This design was run with modified .lib files in place of the original ASAP7 PDK's. Gate delays, capacitances and power were changed (see the excerpt below), so these are not the results of the original ASAP7. The PDK's .lef, .gds and wire RC files are unchanged.

$ cat config.mk
export PLATFORM = asap7
export DESIGN_NAME = vend_ctrl_flat
export DESIGN_NICKNAME = d
export VERILOG_FILES = /design/src/rtl/vend_ctrl_if.sv /design/src/rtl/vend_ctrl.sv /design/src/flat_wrapper.sv
export SDC_FILE = /design/constraint.sdc
export NUM_CORES = 1
export LEC_CHECK = 0
export BC_NLDM_LIB_FILES = /design/modified/asap7sc7p5t_AO_RVT_FF_nldm_211120.lib /design/modified/asap7sc7p5t_INVBUF_RVT_FF_nldm_220122.lib /design/modified/asap7sc7p5t_OA_RVT_FF_nldm_211120.lib /design/modified/asap7sc7p5t_SIMPLE_RVT_FF_nldm_211120.lib /design/modified/asap7sc7p5t_SEQ_RVT_FF_nldm_220123.lib
export BUFFER_PORTS_ARGS = -buffer_cell BUFx2_ASAP7_75t_R
export CORE_UTILIZATION = 62
export CORNER = BC
export CTS_CLUSTER_SIZE = 40
export DETAILED_ROUTE_END_ITERATION = 8
export PLACE_DENSITY = 0.95
export RECOVER_POWER = 25
export SYNTH_ARGS = -nofsm -noshare
export SYNTH_HDL_FRONTEND = slang
export SYNTH_SLANG_ARGS = --single-unit
$ cat constraint.sdc
# times in ps, capacitances in fF
create_clock -name clk -period 513 [get_ports clk]
set_input_delay 25.65 -clock clk [delete_from_list [all_inputs] [get_ports clk]]
set_output_delay 25.65 -clock clk [all_outputs]
set_load 10 [all_outputs]
$ cat src/rtl/vend_ctrl_if.sv
// rtl/vend_ctrl_if.sv - coin, selection, dispense and change signals of the vending sequencer
// slave is the sequencer side, master is the environment (validator, keypad, actuators).
interface vend_ctrl_if #(
  parameter int W = 7
);
  logic [W-1:0] currency_value;
  logic         currency_valid;
  logic         coin_ready;
  logic         coin_reject;
  logic         sel_valid;
  logic [1:0]   sel_id;
  logic         sel_nack;
  logic         cancel;
  logic [W-1:0] credit;
  logic         dispense_valid;
  logic [1:0]   dispense_id;
  logic         dispense_ack;
  logic         change_valid;
  logic [W-1:0] change_value;
  logic         change_ack;
  logic         busy;
  logic [15:0]  sales_total;

  modport slave (
    input  currency_value, currency_valid, sel_valid, sel_id, cancel,
           dispense_ack, change_ack,
    output coin_ready, coin_reject, sel_nack, credit, dispense_valid,
           dispense_id, change_valid, change_value, busy, sales_total
  );

  modport master (
    output currency_value, currency_valid, sel_valid, sel_id, cancel,
           dispense_ack, change_ack,
    input  coin_ready, coin_reject, sel_nack, credit, dispense_valid,
           dispense_id, change_valid, change_value, busy, sales_total
  );
endinterface

$ cat src/rtl/vend_ctrl.sv
// rtl/vend_ctrl.sv - vending sequencer: coin credit, price check, dispense then change handshakes
// Define SALES_COUNT_EN to add the 16-bit completed-dispense counter on sales_total.
module vend_ctrl #(
  parameter int                          CURRENCY_WIDTH = 7,
  parameter logic [4*CURRENCY_WIDTH-1:0] PRICE_TABLE    = {7'd25, 7'd20, 7'd15, 7'd10},
  parameter int                          TIMEOUT_CYCLES = 1000
) (
  input logic        clk,
  input logic        rst,
  vend_ctrl_if.slave bus
);

  localparam int W  = CURRENCY_WIDTH;
  localparam int TW = $clog2(TIMEOUT_CYCLES + 1);

  typedef enum logic [1:0] {
    S_IDLE,
    S_COLLECT,
    S_DISPENSE,
    S_CHANGE
  } state_t;

  state_t         r_state, w_state_nxt;
  logic [W-1:0]   r_credit, w_credit_nxt;
  logic [W-1:0]   r_change_value, w_change_value_nxt;
  logic [1:0]     r_dispense_id, w_dispense_id_nxt;
  logic [TW-1:0]  r_tmo, w_tmo_nxt;
  logic           r_coin_reject, w_coin_reject_nxt;
  logic           r_sel_nack, w_sel_nack_nxt;

  logic           w_coin_ready;
  logic           w_coin_take;
  logic [W:0]     w_sum;
  logic           w_ovf;
  logic [W-1:0]   w_eff;
  logic [W-1:0]   w_price;
  logic           w_activity;

  assign w_coin_ready = (r_state == S_IDLE) || (r_state == S_COLLECT);
  assign w_coin_take  = w_coin_ready && bus.currency_valid && (bus.currency_value != '0);
  assign w_sum        = {1'b0, r_credit} + {1'b0, bus.currency_value};
  assign w_ovf        = w_sum[W];
  // Effective credit seen by cancel/selection: the coin of this cycle counts unless it overflows.
  assign w_eff        = (w_coin_take && !w_ovf) ? w_sum[W-1:0] : r_credit;
  assign w_price      = PRICE_TABLE[32'(bus.sel_id) * W +: W];
  assign w_activity   = bus.currency_valid || bus.sel_valid || bus.cancel;

  always_ff @(posedge clk or posedge rst) begin
    if (rst) begin
      r_state        <= S_IDLE;
      r_credit       <= '0;
      r_change_value <= '0;
      r_dispense_id  <= '0;
      r_tmo          <= '0;
      r_coin_reject  <= 1'b0;
      r_sel_nack     <= 1'b0;
    end else begin
      r_state        <= w_state_nxt;
      r_credit       <= w_credit_nxt;
      r_change_value <= w_change_value_nxt;
      r_dispense_id  <= w_dispense_id_nxt;
      r_tmo          <= w_tmo_nxt;
      r_coin_reject  <= w_coin_reject_nxt;
      r_sel_nack     <= w_sel_nack_nxt;
    end
  end

  always_comb begin
    w_state_nxt        = r_state;
    w_credit_nxt       = r_credit;
    w_change_value_nxt = r_change_value;
    w_dispense_id_nxt  = r_dispense_id;
    w_tmo_nxt          = '0;
    w_sel_nack_nxt     = 1'b0;
    w_coin_reject_nxt  = bus.currency_valid &&
                         (!w_coin_ready || (r_state == S_COLLECT && w_coin_take && w_ovf));

    case (r_state)
      S_IDLE: begin
        if (bus.sel_valid) begin
          w_sel_nack_nxt = 1'b1;
        end
        if (w_coin_take) begin
          w_credit_nxt = bus.currency_value;
          w_state_nxt  = S_COLLECT;
        end
      end

      S_COLLECT: begin
        w_credit_nxt = w_eff;
        if (bus.cancel) begin
          w_change_value_nxt = w_eff;
          w_state_nxt        = S_CHANGE;
        end else if (bus.sel_valid && (w_eff >= w_price)) begin
          w_dispense_id_nxt = bus.sel_id;
          w_credit_nxt      = w_eff - w_price;
          w_state_nxt       = S_DISPENSE;
        end else if (bus.sel_valid) begin
          w_sel_nack_nxt = 1'b1;
        end else if (!w_activity) begin
          if (r_tmo == TW'(TIMEOUT_CYCLES - 1)) begin
            w_change_value_nxt = r_credit;
            w_state_nxt        = S_CHANGE;
          end else begin
            w_tmo_nxt = r_tmo + 1'b1;
          end
        end
      end

      S_DISPENSE: begin
        if (bus.dispense_ack) begin
          if (r_credit != '0) begin
            w_change_value_nxt = r_credit;
            w_state_nxt        = S_CHANGE;
          end else begin
            w_state_nxt = S_IDLE;
          end
        end
      end

      S_CHANGE: begin
        if (bus.change_ack) begin
          w_credit_nxt       = '0;
          w_change_value_nxt = '0;
          w_state_nxt        = S_IDLE;
        end
      end

      default: begin
        w_state_nxt = S_IDLE;
      end
    endcase
  end

  assign bus.coin_ready     = w_coin_ready;
  assign bus.coin_reject    = r_coin_reject;
  assign bus.sel_nack       = r_sel_nack;
  assign bus.credit         = r_credit;
  assign bus.dispense_valid = (r_state == S_DISPENSE);
  assign bus.dispense_id    = r_dispense_id;
  assign bus.change_valid   = (r_state == S_CHANGE);
  assign bus.change_value   = r_change_value;
  assign bus.busy           = (r_state == S_DISPENSE) || (r_state == S_CHANGE);

`ifdef SALES_COUNT_EN
  logic [15:0] r_sales_total;

  always_ff @(posedge clk or posedge rst) begin
    if (rst) begin
      r_sales_total <= '0;
    end else if (r_state == S_DISPENSE && bus.dispense_ack) begin
      r_sales_total <= r_sales_total + 16'd1;
    end
  end

  assign bus.sales_total = r_sales_total;
`else
  assign bus.sales_total = '0;
`endif

endmodule

$ cat src/flat_wrapper.sv
// flat-port wrapper written by rule: the top's interface ports become plain ports
module vend_ctrl_flat 
#(
  parameter int                          CURRENCY_WIDTH = 7,
  parameter logic [4*CURRENCY_WIDTH-1:0] PRICE_TABLE    = {7'd25, 7'd20, 7'd15, 7'd10},
  parameter int                          TIMEOUT_CYCLES = 1000
)
  (clk, rst, bus_currency_value, bus_currency_valid, bus_sel_valid, bus_sel_id, bus_cancel, bus_dispense_ack, bus_change_ack, bus_coin_ready, bus_coin_reject, bus_sel_nack, bus_credit, bus_dispense_valid, bus_dispense_id, bus_change_valid, bus_change_value, bus_busy, bus_sales_total);
  vend_ctrl_if #(.W(7)) bus_i ();
  input logic clk;
  input logic rst;
  input wire logic [$bits(bus_i.currency_value)-1:0] bus_currency_value;
  input wire logic [$bits(bus_i.currency_valid)-1:0] bus_currency_valid;
  input wire logic [$bits(bus_i.sel_valid)-1:0] bus_sel_valid;
  input wire logic [$bits(bus_i.sel_id)-1:0] bus_sel_id;
  input wire logic [$bits(bus_i.cancel)-1:0] bus_cancel;
  input wire logic [$bits(bus_i.dispense_ack)-1:0] bus_dispense_ack;
  input wire logic [$bits(bus_i.change_ack)-1:0] bus_change_ack;
  output wire logic [$bits(bus_i.coin_ready)-1:0] bus_coin_ready;
  output wire logic [$bits(bus_i.coin_reject)-1:0] bus_coin_reject;
  output wire logic [$bits(bus_i.sel_nack)-1:0] bus_sel_nack;
  output wire logic [$bits(bus_i.credit)-1:0] bus_credit;
  output wire logic [$bits(bus_i.dispense_valid)-1:0] bus_dispense_valid;
  output wire logic [$bits(bus_i.dispense_id)-1:0] bus_dispense_id;
  output wire logic [$bits(bus_i.change_valid)-1:0] bus_change_valid;
  output wire logic [$bits(bus_i.change_value)-1:0] bus_change_value;
  output wire logic [$bits(bus_i.busy)-1:0] bus_busy;
  output wire logic [$bits(bus_i.sales_total)-1:0] bus_sales_total;
  assign bus_i.currency_value = bus_currency_value;
  assign bus_i.currency_valid = bus_currency_valid;
  assign bus_i.sel_valid = bus_sel_valid;
  assign bus_i.sel_id = bus_sel_id;
  assign bus_i.cancel = bus_cancel;
  assign bus_i.dispense_ack = bus_dispense_ack;
  assign bus_i.change_ack = bus_change_ack;
  assign bus_coin_ready = bus_i.coin_ready;
  assign bus_coin_reject = bus_i.coin_reject;
  assign bus_sel_nack = bus_i.sel_nack;
  assign bus_credit = bus_i.credit;
  assign bus_dispense_valid = bus_i.dispense_valid;
  assign bus_dispense_id = bus_i.dispense_id;
  assign bus_change_valid = bus_i.change_valid;
  assign bus_change_value = bus_i.change_value;
  assign bus_busy = bus_i.busy;
  assign bus_sales_total = bus_i.sales_total;
  vend_ctrl #(.CURRENCY_WIDTH(CURRENCY_WIDTH), .PRICE_TABLE(PRICE_TABLE), .TIMEOUT_CYCLES(TIMEOUT_CYCLES)) u_core (.clk(clk), .rst(rst), .bus(bus_i));
endmodule
$ cat asap7_excerpts/config.mk
# From asap7/config.mk (excerpt)
# A value set with ?= is a default, which the design's own settings replace.
export DONT_USE_CELLS          = *x1p*_ASAP7* *xp*_ASAP7*
export DONT_USE_CELLS          += SDF* ICG*
export MIN_ROUTING_LAYER       ?= M2
export MIN_CLK_ROUTING_LAYER   ?= M4
export MAX_ROUTING_LAYER       ?= M7
$ cat asap7_excerpts/tech.lef
# From asap7/lef/asap7_tech_1x_201209.lef (excerpt)
LAYER M2
  TYPE ROUTING ;
  DIRECTION HORIZONTAL ;
  WIDTH 0.018 ;
  PITCH 0.045 0.036 ;
END M2
LAYER M3
  TYPE ROUTING ;
  DIRECTION VERTICAL ;
  PITCH 0.036 ;
  WIDTH 0.018 ;
END M3
LAYER M4
  TYPE ROUTING ;
  DIRECTION HORIZONTAL ;
  PITCH 0.048 ;
  WIDTH 0.024 ;
END M4
LAYER M5
  TYPE ROUTING ;
  DIRECTION VERTICAL ;
  PITCH 0.048 ;
  WIDTH 0.024 ;
END M5
LAYER M6
  TYPE ROUTING ;
  DIRECTION HORIZONTAL ;
  PITCH 0.064 ;
  WIDTH 0.032 ;
END M6
LAYER M7
  TYPE ROUTING ;
  DIRECTION VERTICAL ;
  PITCH 0.064 ;
  WIDTH 0.032 ;
  TYPE ROUTING ;
  DIRECTION VERTICAL ;
END M7
# From asap7/lef/asap7sc7p5t_28_R_1x_220121a.lef (excerpt)
SITE asap7sc7p5t
  CLASS CORE ;
  SIZE 0.054 BY 0.270 ;
END asap7sc7p5t
$ cat asap7_excerpts/setRC.tcl
# From asap7/setRC.tcl (excerpt)
# Resistance in kohm and capacitance in fF, per um of wire. Final timing uses extracted values instead.
set_layer_rc -layer M2 -resistance 4.62311E-02 -capacitance 1.84542E-01
set_layer_rc -layer M3 -resistance 3.63251E-02 -capacitance 1.53955E-01
set_layer_rc -layer M4 -resistance 2.03083E-02 -capacitance 1.89434E-01
set_layer_rc -layer M5 -resistance 1.93005E-02 -capacitance 1.71593E-01
set_layer_rc -layer M6 -resistance 1.18619E-02 -capacitance 1.76146E-01
set_layer_rc -layer M7 -resistance 1.25311E-02 -capacitance 1.47030E-01
set_wire_rc -signal -resistance 3.23151E-02 -capacitance 1.73323E-01
set_wire_rc -clock -resistance 5.13971E-02 -capacitance 1.44549E-01
$ cat asap7_excerpts/modified/cells.lib
/* modified .lib (not the original values) */
/* An excerpt, not the whole library; the values are the modified ones that the flow read. It holds,
   for a selection of cell families, the type with the most instances after synthesis of the first
   run. It also covers part of the worst setup path after synthesis of the first run. Some of that
   path's arcs have their delay table, with only the index points near the path's slews and loads.
   Where several tables fit an arc's edges, the slowest sets its delay; tables that set no delay on
   this path are left out. Further tables are examples, with their first few index points only.
   Units and nominal conditions, the same in each file, are given once. Everything else is left out.
   */
/* /design/modified/asap7sc7p5t_AO_RVT_FF_nldm_211120.lib (modified) */
library (asap7sc7p5t_AO_RVT_FF_nldm_211120) {
  delay_model : table_lookup;
  capacitive_load_unit (1,ff);
  leakage_power_unit : "1pW";
  time_unit : "1ps";
  voltage_unit : "1V";
  input_threshold_pct_fall : 50;
  input_threshold_pct_rise : 50;
  nom_voltage : 0.77;
  output_threshold_pct_fall : 50;
  output_threshold_pct_rise : 50;
  slew_lower_threshold_pct_fall : 10;
  slew_lower_threshold_pct_rise : 10;
  slew_upper_threshold_pct_fall : 90;
  slew_upper_threshold_pct_rise : 90;
  lu_table_template (delay_template_7x7_x1) {
    variable_1 : input_net_transition;
    variable_2 : total_output_net_capacitance;
  }
  power_lut_template (power_template_7x7_x1) {
    variable_1 : input_transition_time;
    variable_2 : total_output_net_capacitance;
  }
  cell (AO21x1_ASAP7_75t_R) {
    area : 0.08748;
    leakage_power () {
      value : 86.1159;
    }
    pin (Y) {
      direction : output;
      function : "(A1 * A2) + (B)";
      internal_power () {
        related_pin : "B";
        when : "(!A1 * !A2)";
        rise_power (power_template_7x7_x1) {
          index_1 ("5, 10");
          index_2 ("0.72, 1.44, 2.88");
          values ( \
            "0.138265, 0.14477, 0.150411", \
            "0.131626, 0.136978, 0.142817" \
          );
        }
      }
    }
    pin (A1) {
      direction : input;
      capacitance : 0.905212;
    }
    pin (A2) {
      direction : input;
      capacitance : 0.925893;
    }
    pin (B) {
      direction : input;
      capacitance : 0.926316;
    }
  }
  cell (AO221x2_ASAP7_75t_R) {
    area : 0.16038;
    pin (Y) {
      direction : output;
      function : "(A1 * A2) + (B1 * B2) + (C)";
      timing () {
        related_pin : "B1";
        timing_sense : positive_unate;
        timing_type : combinational;
        when : "(A1 * !A2 * B2 * !C)";
        cell_rise (delay_template_7x7_x1) {
          index_1 ("10, 20");
          index_2 ("1.44, 2.88");
          values ( \
            "22.0721, 25.1037", \
            "24.9481, 27.8559" \
          );
        }
      }
    }
    pin (A1) {
      direction : input;
      capacitance : 0.764958;
    }
    pin (A2) {
      direction : input;
      capacitance : 0.714566;
    }
    pin (B1) {
      direction : input;
      capacitance : 0.833118;
    }
    pin (B2) {
      direction : input;
      capacitance : 0.784211;
    }
    pin (C) {
      direction : input;
      capacitance : 0.779637;
    }
  }
}
/* /design/modified/asap7sc7p5t_INVBUF_RVT_FF_nldm_220122.lib (modified) */
library (asap7sc7p5t_INVBUF_RVT_FF_nldm_211120) {
  lu_table_template (delay_template_7x7_x1) {
    variable_1 : input_net_transition;
    variable_2 : total_output_net_capacitance;
  }
  cell (BUFx2_ASAP7_75t_R) {
    area : 0.0729;
    leakage_power () {
      value : 80.8901;
    }
    pin (Y) {
      direction : output;
      function : "A";
      timing () {
        related_pin : "A";
        timing_sense : positive_unate;
        timing_type : combinational;
        cell_rise (delay_template_7x7_x1) {
          index_1 ("5, 10, 20");
          index_2 ("1.44, 2.88, 5.76");
          values ( \
            "7.44314, 8.78456, 11.1632", \
            "8.3375, 9.6755, 12.0556", \
            "9.92247, 11.2521, 13.6262" \
          );
        }
      }
    }
    pin (A) {
      direction : input;
      capacitance : 0.859793;
    }
  }
  cell (INVx1_ASAP7_75t_R) {
    area : 0.04374;
    leakage_power () {
      value : 17.9389;
    }
    pin (Y) {
      direction : output;
      function : "!A";
      timing () {
        related_pin : "A";
        timing_sense : negative_unate;
        timing_type : combinational;
        cell_fall (delay_template_7x7_x1) {
          index_1 ("5, 10, 20, 40, 80");
          index_2 ("0.72, 1.44, 2.88, 5.76, 11.52, 23.04");
          values ( \
            "5.11598, 6.95288, 10.605, 17.8751, 32.3786, 61.3342", \
            "6.44237, 8.65101, 12.393, 19.5923, 34.0687, 63.0199", \
            "8.11113, 11.0746, 15.6512, 23.1616, 37.5346, 66.529", \
            "10.1926, 14.1882, 20.3768, 29.7024, 44.5885, 73.5443", \
            "12.6506, 18.0122, 26.1829, 38.8333, 57.8081, 87.3272" \
          );
        }
      }
    }
    pin (A) {
      direction : input;
      capacitance : 0.834134;
    }
  }
}
/* /design/modified/asap7sc7p5t_OA_RVT_FF_nldm_211120.lib (modified) */
library (asap7sc7p5t_OA_RVT_FF_nldm_211120) {
  lu_table_template (delay_template_7x7_x1) {
    variable_1 : input_net_transition;
    variable_2 : total_output_net_capacitance;
  }
  cell (OA21x2_ASAP7_75t_R) {
    area : 0.10206;
    leakage_power () {
      value : 126.681;
    }
    pin (Y) {
      direction : output;
      function : "(A1 * B) + (A2 * B)";
      timing () {
        related_pin : "A1";
        timing_sense : positive_unate;
        timing_type : combinational;
        cell_rise (delay_template_7x7_x1) {
          index_1 ("5, 10");
          index_2 ("1.44, 2.88");
          values ( \
            "13.4131, 15.5833", \
            "14.6664, 16.8371" \
          );
        }
      }
    }
    pin (A1) {
      direction : input;
      capacitance : 0.711111;
    }
    pin (A2) {
      direction : input;
      capacitance : 0.745763;
    }
    pin (B) {
      direction : input;
      capacitance : 0.731769;
    }
  }
}
/* /design/modified/asap7sc7p5t_SIMPLE_RVT_FF_nldm_211120.lib (modified) */
library (asap7sc7p5t_SIMPLE_RVT_FF_nldm_250407) {
  lu_table_template (delay_template_7x7) {
    variable_1 : input_net_transition;
    variable_2 : total_output_net_capacitance;
  }
  power_lut_template (power_template_7x7) {
    variable_1 : input_transition_time;
    variable_2 : total_output_net_capacitance;
  }
  cell (AND2x2_ASAP7_75t_R) {
    area : 0.08748;
    pin (Y) {
      direction : output;
      function : "(A * B)";
      timing () {
        related_pin : "A";
        timing_sense : positive_unate;
        timing_type : combinational;
        cell_fall (delay_template_7x7) {
          index_1 ("40, 80");
          index_2 ("1.44, 2.88");
          values ( \
            "17.3063, 18.9326", \
            "22.4526, 24.2147" \
          );
        }
      }
    }
    pin (A) {
      direction : input;
      capacitance : 0.616424;
    }
    pin (B) {
      direction : input;
      capacitance : 0.628942;
    }
  }
  cell (AND3x1_ASAP7_75t_R) {
    area : 0.08748;
    cell_leakage_power : 56.0996;
    leakage_power () {
      value : 56.0996;
    }
    pin (Y) {
      direction : output;
      function : "(A * B * C)";
    }
    pin (A) {
      direction : input;
      capacitance : 0.712121;
    }
    pin (B) {
      direction : input;
      capacitance : 0.667567;
    }
    pin (C) {
      direction : input;
      capacitance : 0.703505;
    }
  }
  cell (FAx1_ASAP7_75t_R) {
    area : 0.20412;
    cell_leakage_power : 126.524;
    leakage_power () {
      value : 126.524;
    }
    pin (CON) {
      direction : output;
      function : "(!A * !B) + (!A * !CI) + (!B * !CI)";
    }
    pin (SN) {
      direction : output;
      function : "(A * B * !CI) + (A * !B * CI) + (!A * B * CI) + (!A * !B * !CI)";
      timing () {
        related_pin : "CI";
        timing_sense : non_unate;
        timing_type : combinational;
        cell_rise (delay_template_7x7) {
          index_1 ("5, 10");
          index_2 ("1.44, 2.88, 5.76, 11.52");
          values ( \
            "33.7844, 51.0465, 85.4049, 154.017", \
            "35.2136, 52.5302, 86.9367, 155.54" \
          );
        }
      }
    }
    pin (A) {
      direction : input;
      capacitance : 2.75843;
    }
    pin (B) {
      direction : input;
      capacitance : 3.02667;
    }
    pin (CI) {
      direction : input;
      capacitance : 2.22924;
    }
  }
  cell (NAND2x1_ASAP7_75t_R) {
    area : 0.08748;
    cell_leakage_power : 41.623;
    leakage_power () {
      value : 41.623;
    }
    pin (Y) {
      direction : output;
      function : "(!A) + (!B)";
      timing () {
        related_pin : "A";
        timing_sense : negative_unate;
        timing_type : combinational;
        cell_rise (delay_template_7x7) {
          index_1 ("5, 10, 20");
          index_2 ("1.44, 2.88, 5.76");
          values ( \
            "10.2451, 14.3318, 22.3599", \
            "11.9786, 16.0931, 24.1508", \
            "15.4254, 19.7022, 27.7745" \
          );
        }
      }
      internal_power () {
        related_pin : "B";
        rise_power (power_template_7x7) {
          index_1 ("5, 10");
          index_2 ("0.72, 1.44, 2.88");
          values ( \
            "0.207194, 0.22653, 0.244222", \
            "0.188973, 0.205749, 0.225262" \
          );
        }
      }
    }
    pin (A) {
      direction : input;
      capacitance : 1.12214;
    }
    pin (B) {
      direction : input;
      capacitance : 1.12377;
    }
  }
  cell (NOR2x1_ASAP7_75t_R) {
    area : 0.08748;
    cell_leakage_power : 40.3682;
    leakage_power () {
      value : 40.3682;
    }
    pin (Y) {
      direction : output;
      function : "(!A * !B)";
      timing () {
        related_pin : "A";
        timing_sense : negative_unate;
        timing_type : combinational;
        cell_rise (delay_template_7x7) {
          index_1 ("5, 10");
          index_2 ("0.72, 1.44, 2.88");
          values ( \
            "4.59917, 5.87965, 8.38411", \
            "5.42528, 6.74663, 9.26362" \
          );
        }
      }
    }
    pin (A) {
      direction : input;
      capacitance : 1.20928;
    }
    pin (B) {
      direction : input;
      capacitance : 1.22565;
    }
  }
  cell (OR3x1_ASAP7_75t_R) {
    area : 0.08748;
    cell_leakage_power : 48.7805;
    leakage_power () {
      value : 48.7805;
    }
    pin (Y) {
      direction : output;
      function : "(A) + (B) + (C)";
      timing () {
        related_pin : "A";
        timing_sense : positive_unate;
        timing_type : combinational;
        cell_fall (delay_template_7x7) {
          index_1 ("10, 20, 40, 80");
          index_2 ("0.72, 1.44, 2.88");
          values ( \
            "12.6922, 14.3784, 17.1897", \
            "14.5721, 16.2569, 19.0684", \
            "17.5119, 19.2538, 22.1377", \
            "21.8829, 23.6601, 26.5645" \
          );
        }
      }
    }
    pin (A) {
      direction : input;
      capacitance : 0.705991;
    }
    pin (B) {
      direction : input;
      capacitance : 0.662242;
    }
    pin (C) {
      direction : input;
      capacitance : 0.697969;
    }
  }
  cell (TIEHIx1_ASAP7_75t_R) {
    area : 0.04374;
    cell_leakage_power : 0.812955;
    leakage_power () {
      value : 0.812955;
    }
    pin (H) {
      direction : output;
      function : "1";
    }
  }
  cell (XNOR2x2_ASAP7_75t_R) {
    area : 0.16038;
    cell_leakage_power : 123.492;
    leakage_power () {
      value : 123.492;
    }
    pin (Y) {
      direction : output;
      function : "(A * B) + (!A * !B)";
      timing () {
        related_pin : "B";
        timing_sense : negative_unate;
        timing_type : combinational;
        when : "!A";
        cell_fall (delay_template_7x7) {
          index_1 ("40, 80");
          index_2 ("1.44, 2.88");
          values ( \
            "31.5258, 34.1956", \
            "35.3734, 38.023" \
          );
        }
      }
    }
    pin (A) {
      direction : input;
      capacitance : 1.38527;
    }
    pin (B) {
      direction : input;
      capacitance : 1.29836;
    }
  }
}
/* /design/modified/asap7sc7p5t_SEQ_RVT_FF_nldm_220123.lib (modified) */
library (asap7sc7p5t_SEQ_RVT_FF_nldm_220123) {
  lu_table_template (delay_template_7x7) {
    variable_1 : input_net_transition;
    variable_2 : total_output_net_capacitance;
  }
  power_lut_template (passive_power_template_7x1) {
    variable_1 : input_transition_time;
  }
  cell (DFFASRHQNx1_ASAP7_75t_R) {
    area : 0.37908;
    leakage_power () {
      value : 135.376;
    }
    pin (QN) {
      direction : output;
      function : "IQN";
      timing () {
        related_pin : "CLK";
        timing_sense : non_unate;
        timing_type : rising_edge;
        cell_rise (delay_template_7x7) {
          index_1 ("5, 10, 20");
          index_2 ("2.88, 5.76");
          values ( \
            "32.4138, 39.1884", \
            "33.4834, 40.2566", \
            "35.3788, 42.1541" \
          );
        }
      }
    }
    pin (CLK) {
      direction : input;
      capacitance : 0.664161;
      internal_power () {
        when : "(!D * !RESETN * !SETN * !QN)";
        rise_power (passive_power_template_7x1) {
          index_1 ("5, 10, 20");
          values ( \
            "0.250875, 0.247245, 0.243729" \
          );
        }
      }
    }
    pin (D) {
      direction : input;
      capacitance : 0.822926;
    }
    pin (RESETN) {
      direction : input;
      capacitance : 1.05984;
    }
    pin (SETN) {
      direction : input;
      capacitance : 1.53709;
    }
    ff (IQN,IQNN) {
      clear : "!SETN";
      clocked_on : "CLK";
      next_state : "!D";
      preset : "!RESETN";
    }
  }
}
(results with the modified .lib)
==> Use of the excerpt's cells after synthesis of the first run <==
{ "synth_cells_by_type": {"columns": ["cell", "count", "total_area_um2"], "rows": [
  ["INVx1", 34, 1.487],
  ["AO21x1", 32, 2.799],
  ["DFFASRHQNx1", 30, 11.372],
  ["NAND2x1", 27, 2.362],
  ["AND3x1", 25, 2.187],
  ["BUFx2", 25, 1.822],
  ["AND2x2", 16, 1.400],
  ["NOR2x1", 13, 1.137],
  ["OA21x2", 12, 1.225],
  ["OR3x1", 11, 0.962],
  ["XNOR2x2", 9, 1.443],
  ["AO221x2", 3, 0.481],
  ["FAx1", 2, 0.408],
  ["TIEHIx1", 1, 0.044],
  ["other types (37)", 89, 11.504],
  ["all cells", 329, 40.634]
]} }

==> Cell delays on the worst setup path before layout of the first run <==
No wires, ideal clock.
{ "synth_path_start": {"path_type": "flip-flop to flip-flop", "launch_clk_at_ps": 0.0} }
{ "synth_arcs": {"columns": ["cell", "arc", "edges", "input_slew_ps", "fanout", "output_load_fF", "cell_delay_ps", "t_out_ps"], "rows": [
  ["DFFASRHQNx1", "CLK -> QN", "rise -> rise", 0.0, 6, 5.41, 37.3, 37.3],
  ["INVx1", "A -> Y", "rise -> fall", 29.3, 5, 12.97, 44.5, 81.8],
  ["AND2x2", "A -> Y", "fall -> fall", 72.2, 1, 2.23, 22.4, 104.2],
  ["FAx1", "CI -> SN", "fall -> rise", 7.8, 4, 2.89, 52.0, 156.2],
  ["INVx1", "A -> Y", "rise -> fall", 70.8, 2, 1.36, 16.6, 172.7],
  ["OR3x1", "A -> Y", "fall -> fall", 22.1, 3, 2.66, 19.0, 191.7],
  ["NAND2x1", "A -> Y", "fall -> rise", 12.0, 2, 1.75, 13.6, 205.3],
  ["INVx1", "A -> Y", "rise -> fall", 17.2, 1, 3.03, 15.1, 220.4],
  ["FAx1", "B -> CON", "fall -> rise", 19.9, 4, 4.58, 39.1, 259.5],
  ["XNOR2x2", "B -> Y", "rise -> fall", 66.3, 1, 1.18, 33.6, 293.1],
  ["XNOR2x2", "B -> Y", "fall -> rise", 9.4, 1, 0.70, 21.2, 314.3],
  ["AND3x2", "C -> Y", "rise -> rise", 7.1, 1, 2.16, 15.6, 329.9],
  ["XNOR2x1", "B -> Y", "rise -> rise", 8.7, 1, 0.83, 15.8, 345.7],
  ["AO221x2", "B1 -> Y", "rise -> rise", 18.6, 1, 0.82, 23.3, 369.0]
]} }
{ "synth_capture": {"arrival_time_ps": 369.0, "t_required_ps": 502.5, "path_slack_ps": 133.5} }

(results with the modified .lib)
==> run summary, run 1 <==
The flow ran to the end, and the final reports show no timing, DRC or antenna violations. In the routed layout, each cell is associated on average with a via count of 7.08. The critical path in this run is classified as register to register. The global placement routability congestion is 0.548.

The port buffer count is 37. The sum of negative setup slack came out at 0 ps. Setup repair after global routing left no endpoint under its margin. The fill cell instance count of the final layout is 334. The number of buffers inserted during clock tree synthesis is 5. The arrival time at the worst endpoint came out at 394 ps. The height of the die came out at ~10 um.

The number of slew-limit violations in the final report is 0. DFFASRHQNx1 takes more of the synthesized area than any other cell. The placed instance count is 440.

The count of TritonRoute iterations in the first routing pass came out at 4. The total number of yosys warnings is 1. The maximum fanout encountered on the critical timing path is 10. The power per unit of standard cell area is between 15000 and 20000 nW/um^2. The worst ir drop on vdd is 0.00351 V. In the synthesized netlist the async set-or-reset flop fraction comes to 1.00. The number of cells produced by synthesis is about 330.

The min-delay analysis places its worst path in the category input pin to register. The synthesized area per cell came out at 0.124 sq um. The maximum frequency from static timing analysis came out at 2.64 GHz. The number of vias after detailed routing is 3172. The number of endpoints with negative hold slack in the final report came out at 0. No sink is reached through more buffers than the 2 on the longest clock path. For this run, the leading register cell type out of synthesis is DFFASRHQNx1. The H-tree depth is 2.

The sequential element share of the synthesized area came out at 0.280. The DRC violation count after routing came out at 0. The total of endpoints with negative setup slack in the final report is 0.

After layout, the minimum clock period comes to 378 ps. The overall die area is just over 100 sq um. The routed wire length on M4 came out at 115 um. The post-route worst hold slack is 13.7 ps. The post-route core utilization came out at 0.723. The static leakage is 20.2 nW. The post-route fraction of the period consumed by the critical path is 0.738.

The antenna cell count came out at 0. The final layout contains roughly 410 nets. The number of instances resized during post-cts repair came out at 0. The latest clock arrival within the worst-skew pair is 24 ps. The library cell used most frequently in the layout, excluding fill and tap cells, is BUFx2. The root cell of the clock tree is BUFx2. The clock transition at the registers of the reported paths is 16 ps.

The number of violations reported at the end of detailed-routing iteration 0 is 91. After the flow finishes, the layout carries non-filler instances totaling around 450. The detailed placer's ending HPWL is 657 um. The floorplan step set the die width to 10.1 um. The count of antenna-violating nets left after detailed routing is 0. The routed wire length is 826 um. The starting density of the core came out at 0.645.

The fraction of final layout cells sized beyond drive strength 1 came out at 0.331. After synthesis, the cell types taking the most area are DFFASRHQNx1 (28%), AO21x1 (6.9%), NAND2x1 (5.8%). The number of buffers added to fix hold violations after cts came out at 0. The total power of the final layout came out at 799 uW.

At the pin with the least slew margin, the transition time is 260 ps. Synthesis instantiated slightly above 50 different standard cells from the library. The area growth from synthesis to layout is 12.1%.

The number of clock sinks seen by CTS is 30. The count of pins on the block boundary came out at 54. TritonCTS built the clock tree.

The area of the mapped netlist came out at 40.6 sq um. The area of the core came out at 63.0 sq um. The portion of synthesized cell area occupied by the leading cell type came out at 0.280.

Entering global routing, the biggest net connects 31 pins. The max-capacitance violation count is 0. The worst setup path is launched from a register. The number of standard-cell rows in the floorplan came out at 29. Buffers added to address setup during post-CTS repair amount to 0. For the final database, setup skew stands at between 2 and 3 ps.

After global routing the overflow that remains totals 0. The required time of the worst setup path came out at ~530 ps. The total routed wire length on the M2 layer came out at 268 um. The number of register bits inferred by synthesis came out at 30. The worst pin sits at a relative slew slack of 0.187.

In the layout the commonest cells are BUFx2 (42), INVx1 (35), AO21x1 (32), DFFASRHQNx1 (30), TIEHIx1 (30). The first global-routing pass estimated 1340 um of wire. The number of global-route vias before repair came out at 2870.

The wire length on M3 is 407 um. The total routing usage reported by global routing is 0.102. The worst setup path is captured at a register.

The routed wirelength normalized by instance count is 1.84 um.
power breakdown:
part / internal [mW] / switching, mW
registers: 0.0780 / 0.0590
logic: 0.205 / 0.378
clock network: 0.0394 / 0.0396
total: 0.323 / 0.477
cells in the mapped netlist, types with 3 or more instances:
cell type	number
NAND2x1	27
INVx1	34
XNOR2x2	9
AND3x1	25
AOI211x1	4
XOR2x2	6
OR2x2	4
AO32x1	6
OR3x1	11
AO221x2	3
AO21x2	3
OA211x2	10
AND3x2	3
XNOR2x1	3
AOI21x1	4
NOR2x1	13
AO22x1	3
AND2x2	16
DFFASRHQNx1	30
OA21x2	12
OAI21x1	6
OR4x1	4
AO21x1	32
BUFx2	25
AND4x1	3
worst max-delay path, stage by stage, from the launching register on:
cell and delay (ps):
DFFASRHQNx1 48, OA222x2 27, AOI211x1 31, AOI21x1 41
AO21x1 33, NAND2x1 15, INVx1 16, FAx1 41
XNOR2x2 34, XNOR2x2 22, AND3x2 16, XNOR2x1 16
AO221x2 24
layout make-up:
type / count / area [sq um] / area share
Multi-Input combinational cell: 230 / 25.1 / 0.551
Sequential cell: 30 / 11.4 / 0.250
Timing Repair Buffer: 37 / 2.70 / 0.0592
Tie cell: 46 / 2.01 / 0.0442
Inverter: 39 / 1.87 / 0.0410
Tap cell: 58 / 1.69 / 0.0371
Clock buffer: 7 / 0.773 / 0.0170
Clock inverter: 1 / 0.0437 / 0.000960
per-stage QoR:
stage | area [sq um] | setup slack (ps)
floorplan | 42.6 | 133
global placement | 44.7 | 144
detailed placement | 44.7 | 138
CTS | 45.6 | 137
global route | 45.6 | 124
finish | 45.6 | 135
sequential cells by signal, indices dropped and copies added (netlist names):
signal,cells
u_core.bus.change_value,7
u_core.bus.coin_reject,1
u_core.bus.credit,7
u_core.bus.dispense_id,2
u_core.bus.sel_nack,1
u_core.r_state,2
u_core.r_tmo,10
per-layer routing:
metal | global-route usage | up-vias | part of all wire
M6 | 0 | 0 | 0
M1 | - | 1188 | -
M3 | 0.203 | 272 | 0.49
M2 | 0.236 | 1668 | 0.32
M4 | 0.0231 | 44 | 0.14
M7 | 0 | - | 0
M5 | 0.0338 | 0 | 0.041
final timing paths:
check / from / slack, ps / to / depth (start not counted)
hold reg to reg: u_core.bus.dispense_id[0] / 32 / u_core.bus.dispense_id[0] / 1
min in group asynchronous: rst / 72 / u_core.r_tmo[7] / 2
hold / removal: bus_sel_valid / 14 / u_core.bus.sel_nack / 2
setup / recovery: u_core.bus.credit[2] / 135 / u_core.bus.credit[2] / 12
setup reg to reg: u_core.bus.credit[2] / 135 / u_core.bus.credit[2] / 12
max in group asynchronous: rst / 405 / u_core.r_state[1] / 2
cell families after synthesis:
| kind of cell | share of synthesized area |
|---|---|
| buf+inv | 0.100 |
| fa+ha+maj | 0.0165 |
| flops | 0.280 |
| xor+xnor | 0.0764 |
| other cells | 0.00215 |
| compound gates | 0.263 |
| simple gates | 0.262 |
No activity file was read; power rests on OpenSTA's default activity.
==> run 2: changes to the inputs <==
--- a/config.mk
+++ b/config.mk
@@ -7,11 +7,11 @@
 export LEC_CHECK = 0
 export BC_NLDM_LIB_FILES = /design/modified/asap7sc7p5t_AO_RVT_FF_nldm_211120.lib /design/modified/asap7sc7p5t_INVBUF_RVT_FF_nldm_220122.lib /design/modified/asap7sc7p5t_OA_RVT_FF_nldm_211120.lib /design/modified/asap7sc7p5t_SIMPLE_RVT_FF_nldm_211120.lib /design/modified/asap7sc7p5t_SEQ_RVT_FF_nldm_220123.lib
 export BUFFER_PORTS_ARGS = -buffer_cell BUFx2_ASAP7_75t_R
-export CORE_UTILIZATION = 62
+export CORE_UTILIZATION = 58
 export CORNER = BC
 export CTS_CLUSTER_SIZE = 40
 export DETAILED_ROUTE_END_ITERATION = 8
-export PLACE_DENSITY = 0.95
+export PLACE_DENSITY = 0.93
 export RECOVER_POWER = 25
 export SYNTH_ARGS = -nofsm -noshare
 export SYNTH_HDL_FRONTEND = slang
==> constraint.sdc (replaced) <==
# times in ps, capacitances in fF
create_clock -name clk -period 390 [get_ports clk]
set_input_delay 19.5 -clock clk [delete_from_list [all_inputs] [get_ports clk]]
set_output_delay 19.5 -clock clk [all_outputs]
set_load 10 [all_outputs]
(results with the modified .lib)
==> run summary, run 2 (synthesis results as in run 1) <==
The cell with the largest stage delay on the worst path is AO221x1 (was DFFASRHQNx1). The share of power burned in combinational logic came out at 0.746 (was 0.730). The worst ir drop on vdd is 0.00612 V (was 0.00351 V). The width of the chip is 10.4 um (was 10.1 um). The post-route core utilization is 0.681 (was 0.723).

The number of buffers added to fix hold violations after cts came out at 0 (unchanged). The power per unit of standard cell area was 23200 nW/um^2 (was 17500 nW/um^2). The starting density of the core came out at 0.603 (was 0.645).

The port buffer count came to 37 (unchanged). The register with the highest flop count is u_core.r_tmo (unchanged). The post-route fraction of the period consumed by the critical path was 0.951 (was 0.738). The total grt overflow was 0 (unchanged).

The DRC violation count after routing is 0 (unchanged). The detailed placer's ending HPWL came out at 668 um (was 657 um). The max-slew headroom at the worst pin came to 0.182 (was 0.187). The total routing usage reported by global routing is 0.0981 (was 0.102). The total number of nets in the final design was 410 (was 407). The sum of negative setup slack came to 0 ps (unchanged). The internal power of the cells came out at 433 uW (was 323 uW).

The commonest non-fill, non-tap cell in the layout is BUFx2 (unchanged). The combined area of the multi-input logic cells came to 25.1 sq um (unchanged). The post-CTS setup repair buffer count is 0 (unchanged). The number of global-route vias before repair came out at 2970 (was 2870). The area occupied by registers came out at 11.4 sq um (unchanged). The overall die area is 108 sq um (was 102 sq um).

The number of vias after detailed routing came out at 3189 (was 3172). The height of the die is 10.4 um (was 10.1 um). The fraction of final layout cells sized beyond drive strength 1 came out at 0.336 (was 0.331). The required time of the worst setup path came out at 404 ps (was 529 ps). The first-pass GRT wire length is 1400 um (was 1340 um). The maximum fanout encountered on the critical timing path came out at 9 (was 10). The routed wirelength normalized by instance count came out at 1.88 um (was 1.84 um).

The switching part of the total came out at 0.594 (was 0.596). Setup repair after global routing missed its margin: false (unchanged). The worst-case clock buffer depth was 2 (unchanged). The worst hold path class is input pin to register (unchanged). The top cell family by delay on the critical path was compound AO/OA/AOI/OAI gates (unchanged). The CTS tree is done (unchanged).

The type of element launching the critical path is a register (unchanged). The antenna cell count is 0 (unchanged). The global placement routability congestion is 0.552 (was 0.548). The largest stage delay on the critical path is 48 ps (about the same). The largest net degree at the start of global routing came out at 31 (unchanged).

Cells along the critical path: INVx1 -> AND2x2 -> FAx1 -> MAJx2 -> OA21x2 -> XNOR2x2 -> AO31x2 -> NAND2x1 -> AO32x1 -> AO221x1 -> AND3x2 -> XNOR2x1 -> AO221x2 (was OA222x2 -> AOI211x1 -> AOI21x1 -> AO21x1 -> NAND2x1 -> INVx1 -> FAx1 -> XNOR2x2 -> XNOR2x2 -> AND3x2 -> XNOR2x1 -> AO221x2). The buffers plus inverters on the worst setup path is 1 (unchanged). Most frequent cells in the layout: BUFx2 (42), INVx1 (35), AO21x1 (32), DFFASRHQNx1 (30), TIEHIx1 (30) (unchanged). The static leakage came out at 20.5 nW (was 20.2 nW). The number of endpoints with negative hold slack in the final report is 0 (unchanged). The arrival time at the worst endpoint came out at 385 ps (was 394 ps). The worst clock skew on the final layout came to 2.37 ps (was 2.79 ps). The slew at the pin closest to its max-slew limit is 262 ps (was 260 ps). The root cell of the clock tree is BUFx2 (unchanged). The element type at the critical path end is a register (unchanged). The routed wire length is 852 um (was 826 um). The count of antenna-violating nets left after detailed routing is 0 (unchanged). The max-capacitance violation count is 0 (unchanged). The H-tree depth came out at 2 (unchanged). The startpoint-to-endpoint class of the critical path was register to register (unchanged).

The clock transition at the registers of the reported paths is 16 ps (about the same). The number of flip-flops under the largest register name is 10 (unchanged). The via density per instance came out at 7.04 (was 7.08). The total of endpoints with negative setup slack in the final report is 0 (unchanged).

The final critical-path required period is 371 ps (was 378 ps). The sequential power share came out at 0.157 (was 0.171). The area of the core came out at 67.4 sq um (was 63.0 sq um). The number of instances resized during post-cts repair came out at 0 (unchanged). Status: finished clean (unchanged). The number of clock sinks seen by CTS is 30 (unchanged). The post-route worst hold slack is 5.78 ps (was 13.7 ps).

The number of slew-limit violations in the final report is 0 (unchanged). The number of violations reported at the end of detailed-routing iteration 0 came to 105 (was 91). The clock network fraction of design power came to 0.097 (was 0.099). The number of buffers inserted during clock tree synthesis is 5 (unchanged). The fill cell instance count of the final layout is 367 (was 334).

The power spent charging and discharging nets came to 633 uW (was 477 uW). The count of TritonRoute iterations in the first routing pass came out at 4 (unchanged). The maximum frequency from static timing analysis came out at 2.70 GHz (was 2.64 GHz). The growth of design area from synthesis to finish came out at 12.9% (was 12.1%).

The latest clock arrival within the worst-skew pair came out at 24 ps (about the same). The count of pins on the block boundary came out at 54 (unchanged). The number of standard-cell rows in the floorplan came out at 30 (was 29).
## run 2: cell types whose count changed in the layout (fill, tap and decap cells not counted), sizes merged
| cell | delta |
|---|---|
| BUF | +3 |
## run 2: through the flow
step           instances  area [sq um]  power [mW]  setup slack (ps)
2_1_floorplan        373          42.6       0.876              10.5
3_3_place_gp         445          45.1       0.949              28.6
3_5_place_dp         445          45.1       0.955              26.9
4_1_cts              453          45.9        1.06              25.1
5_1_grt              453          45.9        1.10              13.1
6_report             453          45.9        1.07              19.0
## run 2: metal layers
layer | track usage | share of wire | wire (um) | vias up
M5 | 0.0290 | 0.036 | 31 | 0
M4 | 0.0205 | 0.15 | 124 | 30
M3 | 0.198 | 0.49 | 418 | 271
M1 | - | - | - | 1196
M2 | 0.229 | 0.33 | 277 | 1692
M6 | 0 | 0 | 0 | 0
M7 | 0 | 0 | 0 | -
## run 2: path summary, 6_finish.rpt
check	start	endpoint	slack, ps	cells after the start
max	u_core.bus.credit[0]	u_core.bus.credit[3]	19	13
min	bus_sel_valid	u_core.bus.sel_nack	6	2
max reg2reg	u_core.bus.credit[0]	u_core.bus.credit[3]	19	13
min in group asynchronous	rst	u_core.r_tmo[3]	69	2
min reg2reg	u_core.bus.dispense_id[1]	u_core.bus.dispense_id[1]	33	1
max in group asynchronous	rst	u_core.bus.credit[5]	287	2
## run 2: layout make-up
cell class	instances	area share
tie cells	46	0.0439
repair buffers	40	0.0645
multi-input cells	230	0.547
inverters	39	0.0407
clock buffers	7	0.0168
flip-flops and latches	30	0.248
clock inverters	1	0.000953
well taps	60	0.0381
## run 2: power groups by stage
stage	sequential [mW]	clock, mW	combinational (mW)
global placement	0.168	0	0.782
floorplan	0.146	0	0.729
global route	0.170	0.108	0.818
finish	0.167	0.104	0.794
detailed placement	0.168	0	0.787
CTS	0.167	0.104	0.789
==> run 3: changes to the inputs <==
--- a/config.mk
+++ b/config.mk
@@ -7,11 +7,12 @@
 export LEC_CHECK = 0
 export BC_NLDM_LIB_FILES = /design/modified/asap7sc7p5t_AO_RVT_FF_nldm_211120.lib /design/modified/asap7sc7p5t_INVBUF_RVT_FF_nldm_220122.lib /design/modified/asap7sc7p5t_OA_RVT_FF_nldm_211120.lib /design/modified/asap7sc7p5t_SIMPLE_RVT_FF_nldm_211120.lib /design/modified/asap7sc7p5t_SEQ_RVT_FF_nldm_220123.lib
 export BUFFER_PORTS_ARGS = -buffer_cell BUFx2_ASAP7_75t_R
-export CORE_UTILIZATION = 58
+export CORE_UTILIZATION = 59
 export CORNER = BC
+export CTS_BUF_LIST = BUFx4_ASAP7_75t_R BUFx8_ASAP7_75t_R
 export CTS_CLUSTER_SIZE = 40
 export DETAILED_ROUTE_END_ITERATION = 8
-export PLACE_DENSITY = 0.93
+export PLACE_DENSITY = 0.94
 export RECOVER_POWER = 25
 export SYNTH_ARGS = -nofsm -noshare
 export SYNTH_HDL_FRONTEND = slang
(results with the modified .lib)
==> run summary, run 3 (synthesis results as in run 1) <==
Status: finished clean (unchanged). The total number of nets in the final design came to 412 (was 410). The clock transition at the registers of the reported paths came to 11 ps (was 16 ps). The width of the chip came out at 10.3 um (was 10.4 um).

The worst setup slack after layout is 26.6 ps (was 19.0 ps). The detailed placer's ending HPWL came to 670 um (was 668 um). The required time of the worst setup path was 406 ps (was 404 ps). The antenna cell count came out at 0 (unchanged). The DRC violation count after routing is 0 (unchanged). The internal power of the cells is 421 uW (was 433 uW). The max-capacitance violation count was 0 (unchanged). The number of instances resized during post-cts repair came out at 0 (unchanged).

The share of power burned in combinational logic is 0.755 (was 0.746). The root cell of the clock tree is BUFx4 (was BUFx2). The sequential power share was 0.158 (was 0.157). The start point of the worst hold path is bus_sel_valid (unchanged). The final critical-path required period came out at 363 ps (was 371 ps).

The commonest non-fill, non-tap cell in the layout was BUFx2 (unchanged). The via density per instance is 7.01 (was 7.04). The count of antenna-violating nets left after detailed routing came out at 0 (unchanged). The cell count of the worst reg-to-reg path came out at 13 (unchanged). The worst-case clock buffer depth is 2 (unchanged). Most frequent cells in the layout: BUFx2 (38), INVx1 (34), AO21x1 (32), DFFASRHQNx1 (30), TIEHIx1 (30) (was BUFx2 (42), INVx1 (35), AO21x1 (32), DFFASRHQNx1 (30), TIEHIx1 (30)). The count of pins on the block boundary is 54 (unchanged).

The number of standard-cell rows in the floorplan came out at 30 (unchanged). The first-pass GRT wire length was 1420 um (was 1400 um). The startpoint-to-endpoint class of the critical path is register to register (unchanged). The height of the die is 10.3 um (was 10.4 um).

The number of clock sinks seen by CTS is 30 (unchanged). The endpoint of the worst hold-timing path is u_core.bus.sel_nack (unchanged). The total of endpoints with negative setup slack in the final report came out at 0 (unchanged). Setup repair after global routing missed its margin: false (unchanged). The instance count along the most critical hold path came out at 2 (unchanged).

The power per unit of standard cell area came to 23100 nW/um^2 (was 23200 nW/um^2). The switching part of the total was 0.602 (was 0.594). The port buffer count came out at 37 (unchanged). The number of endpoints with negative hold slack in the final report came out at 0 (unchanged). The number of violations reported at the end of detailed-routing iteration 0 was 90 (was 105). The count of TritonRoute iterations in the first routing pass is 4 (unchanged). The post-route worst hold slack is 5.75 ps (was 5.78 ps).

The overall die area came out at 106 sq um (was 108 sq um). The register with the highest flop count is u_core.r_tmo (unchanged). The power spent charging and discharging nets is 637 uW (was 633 uW). The number of vias after detailed routing is 3191 (was 3189). The starting density of the core came out at 0.607 (was 0.603). The routed wire length is 868 um (was 852 um). The worst hold path class is input pin to register (unchanged).

The area of the core is 66.9 sq um (was 67.4 sq um). The element type at the critical path end is a register (unchanged). The global placement routability congestion is 0.553 (was 0.552).

The latest clock arrival within the worst-skew pair is 25 ps (was 24 ps). The max-slew headroom at the worst pin came out at 0.635 (was 0.182). The flop-to-flop setup slack came to 27 ps (was 19 ps).

The slew at the pin closest to its max-slew limit came out at 117 ps (was 262 ps). The post-route fraction of the period consumed by the critical path came out at 0.932 (was 0.951). The number of global-route vias before repair is 2995 (was 2970). The total routing usage reported by global routing came out at 0.102 (was 0.0981). The worst clock skew on the final layout is 2.08 ps (was 2.37 ps). The maximum frequency from static timing analysis came out at 2.75 GHz (was 2.70 GHz).

The number of flip-flops under the largest register name is 10 (unchanged). The clock network fraction of design power came out at 0.087 (was 0.097). The routed wirelength normalized by instance count is 1.91 um (was 1.88 um).

The post-placement worst setup slack was 32.8 ps (was 26.9 ps). The number of buffers added to fix hold violations after cts came out at 0 (unchanged). The static leakage came out at 20.4 nW (was 20.5 nW).

The number of buffers inserted during clock tree synthesis came to 5 (unchanged). The H-tree depth came out at 2 (unchanged). The type of element launching the critical path is a register (unchanged). The maximum fanout encountered on the critical timing path is 9 (unchanged).

The post-CTS setup repair buffer count was 0 (unchanged). The arrival time at the worst endpoint is 379 ps (was 385 ps). The reg-to-reg endpoint is u_core.bus.credit[3] (unchanged). The sum of negative setup slack is 0 ps (unchanged). The startpoint of the worst register-to-register path is u_core.bus.credit[0] (unchanged).

The worst ir drop on vdd is 0.00516 V (was 0.00612 V). The total grt overflow is 0 (unchanged). The CTS tree is done (unchanged).

The number of slew-limit violations in the final report is 0 (unchanged). The fraction of final layout cells sized beyond drive strength 1 is 0.342 (was 0.336). The post-route core utilization is 0.686 (was 0.681).

The growth of design area from synthesis to finish is 13.0% (was 12.9%). The largest net degree at the start of global routing is 31 (unchanged).
run 3: cell count changes in the layout (fill, tap and decap cells not counted):
| cell | change |
|---|---|
| BUFx12 | -1 |
| BUFx4 | +5 |
| BUFx3 | +1 |
| INVx3 | +1 |
| INVx1 | -1 |
| BUFx2 | -4 |
| INVx2 | +2 |
| BUFx8 | -1 |
run 3: per-layer routing:
metal,track usage,routed length (um),vias up
M1,-,-,1201
M2,0.242,280,1667
M3,0.201,423,293
M4,0.0232,137,30
M5,0.0300,27,0
M6,0,0,0
M7,0,0,-
run 3: area by class of cell:
cell class	instances	area (sq um)
Tap cell	60	1.75
Fill cell	370	21.0
Timing Repair Buffer	42	3.12
Clock buffer	5	0.510
Inverter	39	1.87
Sequential cell	30	11.4
Clock inverter	3	0.190
Tie cell	46	2.01
Multi-Input combinational cell	230	25.1
run 3: power groups by stage:
stage / Clock, mW / Combinational, mW / Sequential, mW
3_5_place_dp: 0 / 0.791 / 0.168
2_1_floorplan: 0 / 0.729 / 0.146
6_report: 0.0924 / 0.799 / 0.167
3_3_place_gp: 0 / 0.786 / 0.166
4_1_cts: 0.0920 / 0.793 / 0.166
5_1_grt: 0.0951 / 0.821 / 0.170
run 3: worst max path at each step:
| stage | startpoint | to | slack [ps] |
|---|---|---|---|
| after global routing | u_core.bus.credit[0] | u_core.bus.credit[2] | 20 |
| final | u_core.bus.credit[0] | u_core.bus.credit[3] | 27 |
| after global placement | u_core.bus.credit[0] | u_core.bus.credit[3] | 36 |
| after floorplan | u_core.bus.credit[0] | u_core.bus.credit[2] | 10 |
| after CTS | u_core.bus.credit[0] | u_core.bus.credit[3] | 31 |
| after detailed placement | u_core.bus.credit[0] | u_core.bus.credit[3] | 33 |
run 3: worst max-delay path, cell delays in order, from the launching register on:
cell         delay [ps]
DFFASRHQNx1          41
INVx1                23
AND2x2               17
FAx1                 27
MAJx2                25
OA21x2               17
XNOR2x2              28
AO31x2               20
NAND2x1              14
AO32x1               26
AO221x1              49
AND3x2               23
XNOR2x1              17
AO221x2              25
run 3: stage by stage:
stage	power (mW)	cell area, sq um	cells
after floorplan	0.876	42.6	373
after global placement	0.953	45.2	447
after detailed placement	0.959	45.2	447
after CTS	1.05	45.9	455
after global routing	1.09	45.9	455
final	1.06	45.9	455
